===== config.mk =====
export PLATFORM = ihp-sg13g2
export DESIGN_NAME = hazard_ctrl
export DESIGN_NICKNAME = d
export VERILOG_FILES = /design/src/rtl/hazard_pkg.sv /design/src/rtl/hazard_perf_cnt.sv /design/src/rtl/hazard_ctrl.sv
export SDC_FILE = /design/constraint.sdc
export NUM_CORES = 1
export LEC_CHECK = 0
export ABC_AREA = 0
export ABC_CLOCK_PERIOD_IN_PS = 1900
export BUFFER_PORTS_ARGS = -buffer_cell sg13g2_buf_2
export CAP_MARGIN = 10
export CORE_AREA = 20 20 83 86
export CTS_BUF_LIST = sg13g2_buf_8
export DETAILED_ROUTE_END_ITERATION = 16
export DIE_AREA = 0 0 103 106
export PLACE_DENSITY = 0.79
export SETUP_SLACK_MARGIN = 0.02
export SYNTH_ARGS = -nofsm -noshare
export SYNTH_HDL_FRONTEND = slang
export SYNTH_SLANG_ARGS = --single-unit

===== constraint.sdc =====
create_clock -name clk -period 1.9 [get_ports clk]
set_clock_uncertainty 0.2 [all_clocks]
set_input_delay 0.095 -clock clk [delete_from_list [all_inputs] [get_ports clk]]
set_output_delay 0.095 -clock clk [all_outputs]
set_load 0.1 [all_outputs]

===== src/rtl/hazard_pkg.sv =====
`default_nettype none
// ============================================================================
//  Module      : hazard_pkg
//  Description : Shared types and defaults for the pipeline hazard controller.
//                Optional feature macro used by the block: HAZARD_PERF_CNT_EN.
//  Revision    : 1.0 - initial release
// ============================================================================
package hazard_pkg;

    // Controller states; encodings are visible on state_o for debug.
    typedef enum logic [1:0] {
        ST_RUN      = 2'd0,
        ST_MEM_WAIT = 2'd1,
        ST_MDU_WAIT = 2'd2,
        ST_FLUSH    = 2'd3
    } hazard_state_e;

    // Parameter defaults.
    localparam int MDU_TIMEOUT_DEFAULT  = 64;
    localparam int FLUSH_CYCLES_DEFAULT = 2;

    // Counter widths sized for the legal parameter ranges (2..255, 1..15).
    localparam int MDU_CNT_W   = 8;
    localparam int FLUSH_CNT_W = 4;

    // Bundle of every pipeline control output.
    typedef struct packed {
        logic pc_stall;
        logic if_id_stall;
        logic if_id_flush;
        logic id_ex_stall;
        logic id_ex_bubble;
        logic id_ex_flush;
        logic ex_mem_stall;
        logic ex_mem_bubble;
        logic mdu_timeout;
    } hazard_ctl_t;

    // Front-end freeze common to every wait: PC, IF/ID and ID/EX held.
    function automatic hazard_ctl_t front_stall();
        hazard_ctl_t c;
        c             = '0;
        c.pc_stall    = 1'b1;
        c.if_id_stall = 1'b1;
        c.id_ex_stall = 1'b1;
        return c;
    endfunction

endpackage : hazard_pkg
`default_nettype wire


===== src/rtl/hazard_perf_cnt.sv =====
`default_nettype none
// ============================================================================
//  Module      : hazard_perf_cnt
//  Description : Three free-running 64-bit event counters for the hazard
//                controller (stall cycles, bubbles, redirects). Instantiated
//                only when HAZARD_PERF_CNT_EN is defined.
//  Revision    : 1.0 - initial release
// ============================================================================
module hazard_perf_cnt (
    input  logic        clk,
    input  logic        rst,
    input  logic        stall_inc,
    input  logic        bubble_inc,
    input  logic        flush_inc,
    output logic [63:0] perf_stall_cycles,
    output logic [63:0] perf_bubble_cnt,
    output logic [63:0] perf_flush_cnt
);

    logic [63:0] stall_cnt_q,  stall_cnt_d;
    logic [63:0] bubble_cnt_q, bubble_cnt_d;
    logic [63:0] flush_cnt_q,  flush_cnt_d;

    // Next counts: each counter wraps naturally at 2^64.
    always_comb begin
        stall_cnt_d  = stall_cnt_q;
        bubble_cnt_d = bubble_cnt_q;
        flush_cnt_d  = flush_cnt_q;
        if (stall_inc)  stall_cnt_d  = stall_cnt_q  + 64'd1;
        if (bubble_inc) bubble_cnt_d = bubble_cnt_q + 64'd1;
        if (flush_inc)  flush_cnt_d  = flush_cnt_q  + 64'd1;
    end

    // Counter registers with synchronous reset.
    always_ff @(posedge clk) begin
        if (rst) begin
            stall_cnt_q  <= '0;
            bubble_cnt_q <= '0;
            flush_cnt_q  <= '0;
        end else begin
            stall_cnt_q  <= stall_cnt_d;
            bubble_cnt_q <= bubble_cnt_d;
            flush_cnt_q  <= flush_cnt_d;
        end
    end

    assign perf_stall_cycles = stall_cnt_q;
    assign perf_bubble_cnt   = bubble_cnt_q;
    assign perf_flush_cnt    = flush_cnt_q;

endmodule : hazard_perf_cnt
`default_nettype wire


===== src/rtl/hazard_ctrl.sv =====
`default_nettype none
// ============================================================================
//  Module      : hazard_ctrl
//  Description : Pipeline hazard controller. Generates stall/bubble/flush for
//                the IF/ID, ID/EX and EX/MEM registers from load-use hazards,
//                memory and MDU back-pressure and EX control transfers.
//                Optional macro HAZARD_PERF_CNT_EN adds 64-bit perf counters.
//  Revision    : 1.0 - initial release
// ============================================================================
module hazard_ctrl
    import hazard_pkg::*;
#(
    parameter int MDU_TIMEOUT  = MDU_TIMEOUT_DEFAULT,
    parameter int FLUSH_CYCLES = FLUSH_CYCLES_DEFAULT
) (
    input  logic       clk,
    input  logic       rst,
    // ID side
    input  logic       id_valid,
    input  logic [4:0] id_rs1addr,
    input  logic [4:0] id_rs2addr,
    input  logic       id_use_rs1,
    input  logic       id_use_rs2,
    // EX side
    input  logic [4:0] ex_rwaddr,
    input  logic       ex_writeRD,
    input  logic       ex_memoryReadWen,
    input  logic       ex_redirect,
    input  logic       ex_mdu_start,
    input  logic       ex_mdu_done,
    // Memory
    input  logic       mem_busy,
    // Controls
    output logic       pc_stall,
    output logic       if_id_stall,
    output logic       if_id_flush,
    output logic       id_ex_stall,
    output logic       id_ex_bubble,
    output logic       id_ex_flush,
    output logic       ex_mem_stall,
    output logic       ex_mem_bubble,
    output logic       mdu_timeout,
    output logic [1:0] state_o
`ifdef HAZARD_PERF_CNT_EN
    ,
    output logic [63:0] perf_stall_cycles,
    output logic [63:0] perf_bubble_cnt,
    output logic [63:0] perf_flush_cnt
`endif
);

    // Last legal MDU cycle index and the number of extra IF/ID flush cycles.
    localparam logic [MDU_CNT_W-1:0]   MDU_LAST   = MDU_CNT_W'(MDU_TIMEOUT - 1);
    localparam logic [FLUSH_CNT_W-1:0] FLUSH_LOAD = FLUSH_CNT_W'(FLUSH_CYCLES - 1);
    localparam bit                     FLUSH_MULTI = (FLUSH_CYCLES > 1);

    hazard_state_e          state_q, state_d;
    logic [MDU_CNT_W-1:0]   mdu_cnt_q, mdu_cnt_d;
    logic [FLUSH_CNT_W-1:0] flush_cnt_q, flush_cnt_d;

    hazard_ctl_t ctl_raw;
    hazard_ctl_t ctl_out;
    logic        load_use;
    logic        redirect_taken;

    // Load in EX writes a register that the instruction in ID reads.
    always_comb begin
        load_use = id_valid & ex_memoryReadWen & ex_writeRD & (ex_rwaddr != 5'd0) &
                   ((id_use_rs1 & (id_rs1addr == ex_rwaddr)) |
                    (id_use_rs2 & (id_rs2addr == ex_rwaddr)));
    end

    // Next-state, counter and raw control decode.
    // The MDU counter holds the index of the current cycle of an operation,
    // the issue cycle being index 0, so the issue cycle loads it with 1.
    always_comb begin
        state_d        = state_q;
        mdu_cnt_d      = mdu_cnt_q;
        flush_cnt_d    = flush_cnt_q;
        ctl_raw        = '0;
        redirect_taken = 1'b0;

        case (state_q)
            ST_RUN: begin
                if (ex_redirect) begin
                    redirect_taken      = 1'b1;
                    ctl_raw.if_id_flush = 1'b1;
                    ctl_raw.id_ex_flush = 1'b1;
                    if (FLUSH_MULTI) begin
                        flush_cnt_d = FLUSH_LOAD;
                        state_d     = ST_FLUSH;
                    end
                end else if (mem_busy) begin
                    ctl_raw              = front_stall();
                    ctl_raw.ex_mem_stall = 1'b1;
                    state_d              = ST_MEM_WAIT;
                end else if (ex_mdu_start) begin
                    // A same-cycle done means a zero-latency result: no stall.
                    if (!ex_mdu_done) begin
                        ctl_raw               = front_stall();
                        ctl_raw.ex_mem_bubble = 1'b1;
                        mdu_cnt_d             = MDU_CNT_W'(1);
                        state_d               = ST_MDU_WAIT;
                    end else begin
                        mdu_cnt_d = '0;
                    end
                end else if (load_use) begin
                    ctl_raw.pc_stall     = 1'b1;
                    ctl_raw.if_id_stall  = 1'b1;
                    ctl_raw.id_ex_bubble = 1'b1;
                end
            end

            ST_MEM_WAIT: begin
                // A redirect here is left alone; EX is frozen and re-presents it.
                if (mem_busy) begin
                    ctl_raw              = front_stall();
                    ctl_raw.ex_mem_stall = 1'b1;
                end else begin
                    state_d = ST_RUN;
                end
            end

            ST_MDU_WAIT: begin
                if (ex_mdu_done) begin
                    mdu_cnt_d = '0;
                    state_d   = ST_RUN;
                end else if (mdu_cnt_q == MDU_LAST) begin
                    // Forced release of a hung MDU.
                    ctl_raw.mdu_timeout = 1'b1;
                    mdu_cnt_d           = '0;
                    state_d             = ST_RUN;
                end else begin
                    ctl_raw = front_stall();
                    if (mem_busy) ctl_raw.ex_mem_stall  = 1'b1;
                    else          ctl_raw.ex_mem_bubble = 1'b1;
                    mdu_cnt_d = mdu_cnt_q + MDU_CNT_W'(1);
                end
            end

            ST_FLUSH: begin
                ctl_raw.if_id_flush = 1'b1;
                flush_cnt_d         = flush_cnt_q - FLUSH_CNT_W'(1);
                if (flush_cnt_q == FLUSH_CNT_W'(1)) begin
                    state_d = ST_RUN;
                end
            end

            default: begin
                state_d = ST_RUN;
            end
        endcase
    end

    // Final outputs: a flush overrides stall/bubble on the same register,
    // and everything is forced low while reset is held.
    always_comb begin
        ctl_out              = ctl_raw;
        ctl_out.if_id_stall  = ctl_raw.if_id_stall  & ~ctl_raw.if_id_flush;
        ctl_out.id_ex_stall  = ctl_raw.id_ex_stall  & ~ctl_raw.id_ex_flush;
        ctl_out.id_ex_bubble = ctl_raw.id_ex_bubble & ~ctl_raw.id_ex_flush;
        if (rst) begin
            ctl_out = '0;
        end
    end

    // State and counter registers with synchronous reset.
    always_ff @(posedge clk) begin
        if (rst) begin
            state_q     <= ST_RUN;
            mdu_cnt_q   <= '0;
            flush_cnt_q <= '0;
        end else begin
            state_q     <= state_d;
            mdu_cnt_q   <= mdu_cnt_d;
            flush_cnt_q <= flush_cnt_d;
        end
    end

    assign pc_stall      = ctl_out.pc_stall;
    assign if_id_stall   = ctl_out.if_id_stall;
    assign if_id_flush   = ctl_out.if_id_flush;
    assign id_ex_stall   = ctl_out.id_ex_stall;
    assign id_ex_bubble  = ctl_out.id_ex_bubble;
    assign id_ex_flush   = ctl_out.id_ex_flush;
    assign ex_mem_stall  = ctl_out.ex_mem_stall;
    assign ex_mem_bubble = ctl_out.ex_mem_bubble;
    assign mdu_timeout   = ctl_out.mdu_timeout;
    assign state_o       = rst ? ST_RUN : state_q;

`ifdef HAZARD_PERF_CNT_EN
    hazard_perf_cnt u_perf_cnt (
        .clk               (clk),
        .rst               (rst),
        .stall_inc         (ctl_out.pc_stall),
        .bubble_inc        (ctl_out.id_ex_bubble),
        .flush_inc         (redirect_taken & ~rst),
        .perf_stall_cycles (perf_stall_cycles),
        .perf_bubble_cnt   (perf_bubble_cnt),
        .perf_flush_cnt    (perf_flush_cnt)
    );
`else
    // Redirect strobe only feeds the optional counters.
    logic unused_redirect;
    assign unused_redirect = redirect_taken;
`endif

endmodule : hazard_ctrl
`default_nettype wire

==> results of run 1 <==
[worst max-delay path by stage]
stage	end	slack, ns	start
3_5_place_dp	pc_stall	0.36	mdu_cnt_q[3]
2_1_floorplan	pc_stall	-0.20	state_q[0]
3_3_place_gp	if_id_stall	0.41	mdu_cnt_q[3]
4_1_cts	pc_stall	0.22	mdu_cnt_q[3]
6_report	if_id_stall	0.21	mdu_cnt_q[3]
5_1_grt	pc_stall	0.13	mdu_cnt_q[3]
[what timing repair did]
item,CTS,global route
setup buffers,0,0
endpoints found under the hold margin,1,0
hold buffers,1,0
[routing by layer]
layer	vias up	GRT usage, %
Metal1	577	-
Metal2	439	14.8
Metal3	12	8.00
Metal4	0	0
Metal5	-	0
[cell families after synthesis]
kind of cell	share of synthesized area, %
other	0.360
AOI/OAI and AO/OA	10.2
xor gates and xnor gates	13.0
buffers and inverters	9.26
and+or+nand+nor	32.4
muxes	0.899
DFF	34.0
[cell usage after synthesis (2+ instances only)]
| library cell | instances | area [sq um] |
|---|---|---|
| nand3_1 | 6 | 54.4 |
| a21o_1 | 2 | 25.4 |
| a21oi_1 | 11 | 99.8 |
| nor4_1 | 12 | 131 |
| nand2_1 | 7 | 50.8 |
| nand2b_1 | 2 | 18.1 |
| xnor2_1 | 4 | 58.1 |
| buf_8 | 2 | 47.2 |
| inv_1 | 5 | 27.2 |
| a221oi_1 | 2 | 29.0 |
| nor2_2 | 2 | 21.8 |
| nor3_1 | 8 | 72.6 |
| nor2b_1 | 9 | 81.6 |
| xor2_1 | 14 | 203 |
| and2_1 | 5 | 45.4 |
| or2_1 | 2 | 18.1 |
| nor2_1 | 9 | 65.3 |
| o21ai_1 | 2 | 18.1 |
| buf_1 | 3 | 21.8 |
| dfrbpq_1 | 14 | 686 |
| a22oi_1 | 3 | 32.5 |
| buf_16 | 2 | 90.7 |
[cell type report]
type | count | area [sq um]
Inverter | 5 | 27.2
Clock buffer | 3 | 70.8
Sequential cell | 14 | 686
Timing Repair Buffer | 44 | 394
Fill cell | 206 | 1330
Multi-Input combinational cell | 108 | 1160
Tie cell | 14 | 102
[stage by stage]
step                      util, %  instances
after floorplan                 -        148
after global placement       62.5        184
after detailed placement     62.5        184
after CTS                    64.8        188
after global routing         64.8        188
final                        64.8        188
[worst max-delay path: cells and delay by family, from the launching register on]
family | cells | cell delay (ns)
buffers and inverters | 1 | 0.20
AO/OA/AOI/OAI | 2 | 0.25
flip-flops | 1 | 0.22
AND/OR/NAND/NOR | 3 | 0.60
[flip-flops by register name, summed over array words and instances, names as in the netlist]
name         cells
flush_cnt_q      4
mdu_cnt_q        8
state_q          2
[power by group through the flow]
stage | clock network, mW | logic, mW | registers [mW]
detailed placement | 0 | 0.361 | 0.472
finish | 0.182 | 0.363 | 0.469
CTS | 0.191 | 0.364 | 0.468
global placement | 0 | 0.355 | 0.471
floorplan | 0 | 0.332 | 0.463
global route | 0.197 | 0.397 | 0.472
==> impl_metrics.csv, run 1 <==
group,metric,value,unit
floorplan,core_area,3770,sq um
routing,highest_layer,"Metal4",
timing,finalSetupViolCount,0,
power_and_ir_drop,combinationalPowerShare,35.8,%
layout,final_cell_mix,"buf_2, xor2_1, dfrbpq_1, tiehi",
layout,mostFrequentLayoutCell,"buf_2",
routing,wl_metal3,1.83,mm
power_and_ir_drop,switching_power,0.329,mW
floorplan,dieArea,10900,sq um
critical_path,crit_chain,"nand4_1 > or4_1 > a22oi_1 > a21oi_2 > or2_1 > buf_2",
yosys,synth_ff_type,"dfrbpq_1",
power_and_ir_drop,internal_power,0.685,mW
critical_path,timing.reg2reg.setup_slack,0.43,ns
clocking,cts.sinks,14,
power_and_ir_drop,power,1.01,mW
grt,grt_pass1_wl,6.55,mm
timing,worst_pin_slew,0.280,ns
layout,fin_nets,216,
placement,pre_cts_slack,0.360,ns
power_and_ir_drop,p_clk_share,18.0,%
timing,final.setup.worst_slack,0.213,ns
critical_path,critPathKind,"flop to output pin",
routing,vias,1028,
yosys,synthDistinctLibCells,31,
outcome,outcome,"completed",
hold_path,hold_path.class,"input pin to flop",
clocking,cts_buffers,3,
clocking,cts.clk_slew.worst_paths,0.03,ns
floorplan,die_w,103,microns
hold_path,holdCritStartpoint,"rst",
yosys,syn_avg_cell_area,14.9,sq um
routing,routed_via_density,5.47,
critical_path,cp_max_fo,5,
flow_run,cap_viol_max_count,0,
routing,drt_iter0_markers,95,
clocking,cts_tree,"built",
floorplan,num_rows,16,
grt,grt_usage,5.43,%
hold_path,min_path_cells,4,
critical_path,reg2reg_to,"state_q[1]",
routing,wire_per_inst,22.0,microns
critical_path,endpoint_kind,"output pin",
layout,syn2layout_area_growth,21.1,%
power_and_ir_drop,pwr-share-seq,46.2,%
placement,routabilityCongestion,0.603,
timing,drv_fanout,0,
power_and_ir_drop,swShare,32.4,%
clocking,cts_resized,0,
clocking,htree_levels,1,
timing,fin_tns_setup,0,ns
critical_path,cp_slowest_cell,"or4_1",
placement,dp_hpwl,3.50,mm
floorplan,start_util,53.5,%
critical_path,startpoint_type,"flop",
floorplan,taps,0,
timing,fmax,0.593,GHz
power_and_ir_drop,leakage,94.1,nW
timing,hold_slack,0.0261,ns
routing,drc,0,
yosys,ys_seq_area_share,34.0,%
timing,max-slew-margin-rel,88.9,%
critical_path,worstReg2RegStart,"mdu_cnt_q[3]",
clocking,insertion_delay,0.13,ns
yosys,netlist_area,2020,sq um
yosys,netlist_instances,135,
floorplan,die_h,106,microns
clocking,cts_buffer_depth,2,
yosys,yosys_warnings,1,
critical_path,cp.arrival,1.39,ns
critical_path,max_stage_delay,0.29,ns
grt,grt_max_degree,9,
grt,grt_overflow,0,
routing,ant_nets,0,
routing,first_pass_iters,4,
critical_path,critPathRequiredTime,1.60,ns
power_and_ir_drop,ir_worst_vdd,4.78,mV
timing,min_period_over_period,88.8,%
clocking,cts-root-buf,"buf_8",
timing,report.final.slew_viol_count,0,
hold_path,whs_endpoint,"mdu_cnt_q[3]",
yosys,ys_seq_elements,14,
placement,port_buffers,36,
critical_path,r2r_cells,5,
routing,wl_metal2,2.26,mm
timing,hold_violations,0,
timing,rsz0062_at_grt,"false",
layout,postLayoutCellArea,2440,sq um
routing,wl_metal4,46,microns
placement,dpl-instance-area,2360,sq um
layout,diodes,0,
grt,antenna_found_initial,0,
routing,wl,4.13,mm
layout,drive_gt1_share,25.0,%
grt,first_global_vias,1050,
floorplan,ios,37,
power_and_ir_drop,power.density,415,nW/um^2
timing,min_period,1.69,ns
No activity file was read; power rests on OpenSTA's default activity.
==> run 2, diff against run 1 <==
--- a/config.mk
+++ b/config.mk
@@ -6,14 +6,14 @@
 export NUM_CORES = 1
 export LEC_CHECK = 0
 export ABC_AREA = 0
-export ABC_CLOCK_PERIOD_IN_PS = 1900
+export ABC_CLOCK_PERIOD_IN_PS = 2200
 export BUFFER_PORTS_ARGS = -buffer_cell sg13g2_buf_2
 export CAP_MARGIN = 10
 export CORE_AREA = 20 20 83 86
 export CTS_BUF_LIST = sg13g2_buf_8
 export DETAILED_ROUTE_END_ITERATION = 16
 export DIE_AREA = 0 0 103 106
-export PLACE_DENSITY = 0.79
+export PLACE_DENSITY_LB_ADDON = 0.05
 export SETUP_SLACK_MARGIN = 0.02
 export SYNTH_ARGS = -nofsm -noshare
 export SYNTH_HDL_FRONTEND = slang
==> constraint.sdc (replaced) <==
create_clock -name clk -period 2.2 [get_ports clk]
set_clock_uncertainty 0.2 [all_clocks]
set_input_delay 0.11 -clock clk [delete_from_list [all_inputs] [get_ports clk]]
set_output_delay 0.11 -clock clk [all_outputs]
set_load 0.1 [all_outputs]
==> run 2 against run 1 <==
Worst setup slack gained 0.28 ns. Global-route usage shrank 0.27 points. Via count grew 5.3%. Non-clock buffer count is the same. Critical path type unchanged. Largest cell class unchanged. Highest routed layer unchanged.
==> impl_metrics.csv, run 2 (synthesized netlist as in run 1, its figures left out) <==
group,metric,value,unit
timing,min_period_over_period,77.4,%
floorplan,die_h,106,microns
grt,grt_usage,5.16,%
floorplan,ios,37,
power_and_ir_drop,switching_power,0.282,mW
layout,fill_cells,200,
grt,grt_max_degree,9,
layout,diodes,0,
layout,fin_nets,216,
placement,dp_hpwl,3.29,mm
layout,regMostFlops,"mdu_cnt_q",
power_and_ir_drop,combinationalPowerShare,35.8,%
layout,largest_registers,"mdu_cnt_q: 8 flops, flush_cnt_q: 4 flops, state_q: 2 flops",
layout,largest_register_ffs,8,
clocking,cts_buffers,3,
floorplan,dieArea,10900,sq um
timing,rsz0062_at_grt,"false",
placement,place_inst,183,
placement,routabilityCongestion,0.556,
routing,wire_per_inst,20.6,microns
placement,port_buffers,36,
critical_path,endpoint_kind,"output pin",
hold_path,hold_path.class,"input pin to flop",
routing,wl,3.88,mm
outcome,outcome,"completed",
timing,max-slew-margin-rel,88.6,%
floorplan,start_util,53.5,%
clocking,insertion_delay,0.13,ns
timing,hold_violations,0,
placement,dpl-instance-area,2330,sq um
critical_path,startpoint_type,"flop",
power_and_ir_drop,swShare,32.2,%
layout,postLayoutCellArea,2430,sq um
grt,grt_pass1_wl,6.34,mm
power_and_ir_drop,ir_worst_vdd,5.25,mV
timing,finalSetupViolCount,0,
grt,grt_overflow,0,
layout,syn2layout_area_growth,20.5,%
critical_path,cp_max_fo,5,
routing,routed_via_density,5.76,
routing,first_pass_iters,4,
timing,min_period,1.70,ns
layout,final_cell_mix,"buf_2, xor2_1, dfrbpq_1, tiehi, nor4_1",
power_and_ir_drop,internal_power,0.594,mW
routing,drt_iter0_markers,84,
clocking,cts.sinks,14,
routing,drc,0,
floorplan,num_rows,16,
timing,drv_fanout,0,
clocking,cts_tree,"built",
floorplan,core_area,3770,sq um
critical_path,critPathRequiredTime,1.89,ns
critical_path,cp.arrival,1.39,ns
clocking,htree_levels,1,
timing,report.final.slew_viol_count,0,
clocking,cts_buffer_depth,2,
power_and_ir_drop,p_clk_share,18.1,%
floorplan,die_w,103,microns
grt,antenna_found_initial,0,
layout,drive_gt1_share,23.9,%
layout,mostFrequentLayoutCell,"buf_2",
critical_path,critPathKind,"flop to output pin",
routing,vias,1082,
floorplan,taps,0,
power_and_ir_drop,power.density,360,nW/um^2
clocking,cts_setup_buffers,0,
timing,worst_pin_slew,0.287,ns
power_and_ir_drop,power,0.876,mW
power_and_ir_drop,pwr-share-seq,46.1,%
clocking,cts.clk_slew.worst_paths,0.03,ns
flow_run,cap_viol_max_count,0,
timing,fmax,0.588,GHz
clocking,cts-root-buf,"buf_8",
timing,fin_tns_setup,0,ns
power_and_ir_drop,leakage,95.7,nW
grt,first_global_vias,1094,
layout,fin_cells,188,
routing,ant_nets,0,
run 2: cell count changes in the layout (fill, tap and decap cells not counted), sizes merged:
cell	change
dlygate4sd3	+1
buf	-1
run 2: worst max-delay path, cell delays in order (launching register included):
cell and delay, ns:
dfrbpq_1 0.22, nand4_1 0.18, or4_1 0.28, a22oi_1 0.17, a21oi_2 0.09, or2_1 0.13, buf_2 0.20
run 2: worst paths after layout:
kind                                     start              to  slack (ns)  cells past startpoint
worst max register to register      state_q[1]    mdu_cnt_q[0]        0.66                      5
worst min register to register  flush_cnt_q[1]  flush_cnt_q[1]        0.15                      2
worst max-delay path              mdu_cnt_q[3]        pc_stall        0.50                      6
worst min-delay path               ex_redirect      state_q[0]        0.11                      4
run 2: timing repair:
action / CTS / global route
hold buffers: 2 / 0
gates resized for setup: 0 / 0
setup endpoints to repair: 0 / 0
endpoints found under the hold margin: 1 / 0
run 2: stage by stage:
stage               hold slack [ns]  util [%]  worst slack (ns)
floorplan                  -0.00362         -            0.0465
global placement             0.0843      61.7             0.708
detailed placement           0.0818      61.7             0.675
CTS                           0.102      64.4             0.497
global route                  0.120      64.4             0.409
finish                        0.107      64.4             0.498
run 2: layer usage:
| metal | wire, microns | part of all wire [%] | global-route usage, % |
|---|---|---|---|
| Metal2 | 1990 | 51 | 12.8 |
| Metal5 | 0 | 0 | 0 |
| Metal4 | 39 | 1.0 | 0 |
| Metal3 | 1850 | 48 | 8.49 |
run 2: final cells by class:
type,instances,area [sq um],share of cell area (%)
inverter,5,27.2,1.12
tie,14,102,4.18
sequential,14,686,28.2
clock buffer,3,70.8,2.91
timing repair buffer,44,403,16.6
multi-input combinational,108,1140,47.0
run 2: power groups by stage:
stage,clock network (mW),registers (mW),logic (mW)
2_1_floorplan,0,0.400,0.284
3_3_place_gp,0,0.407,0.304
3_5_place_dp,0,0.407,0.306
4_1_cts,0.161,0.404,0.313
5_1_grt,0.166,0.407,0.340
6_report,0.158,0.404,0.314
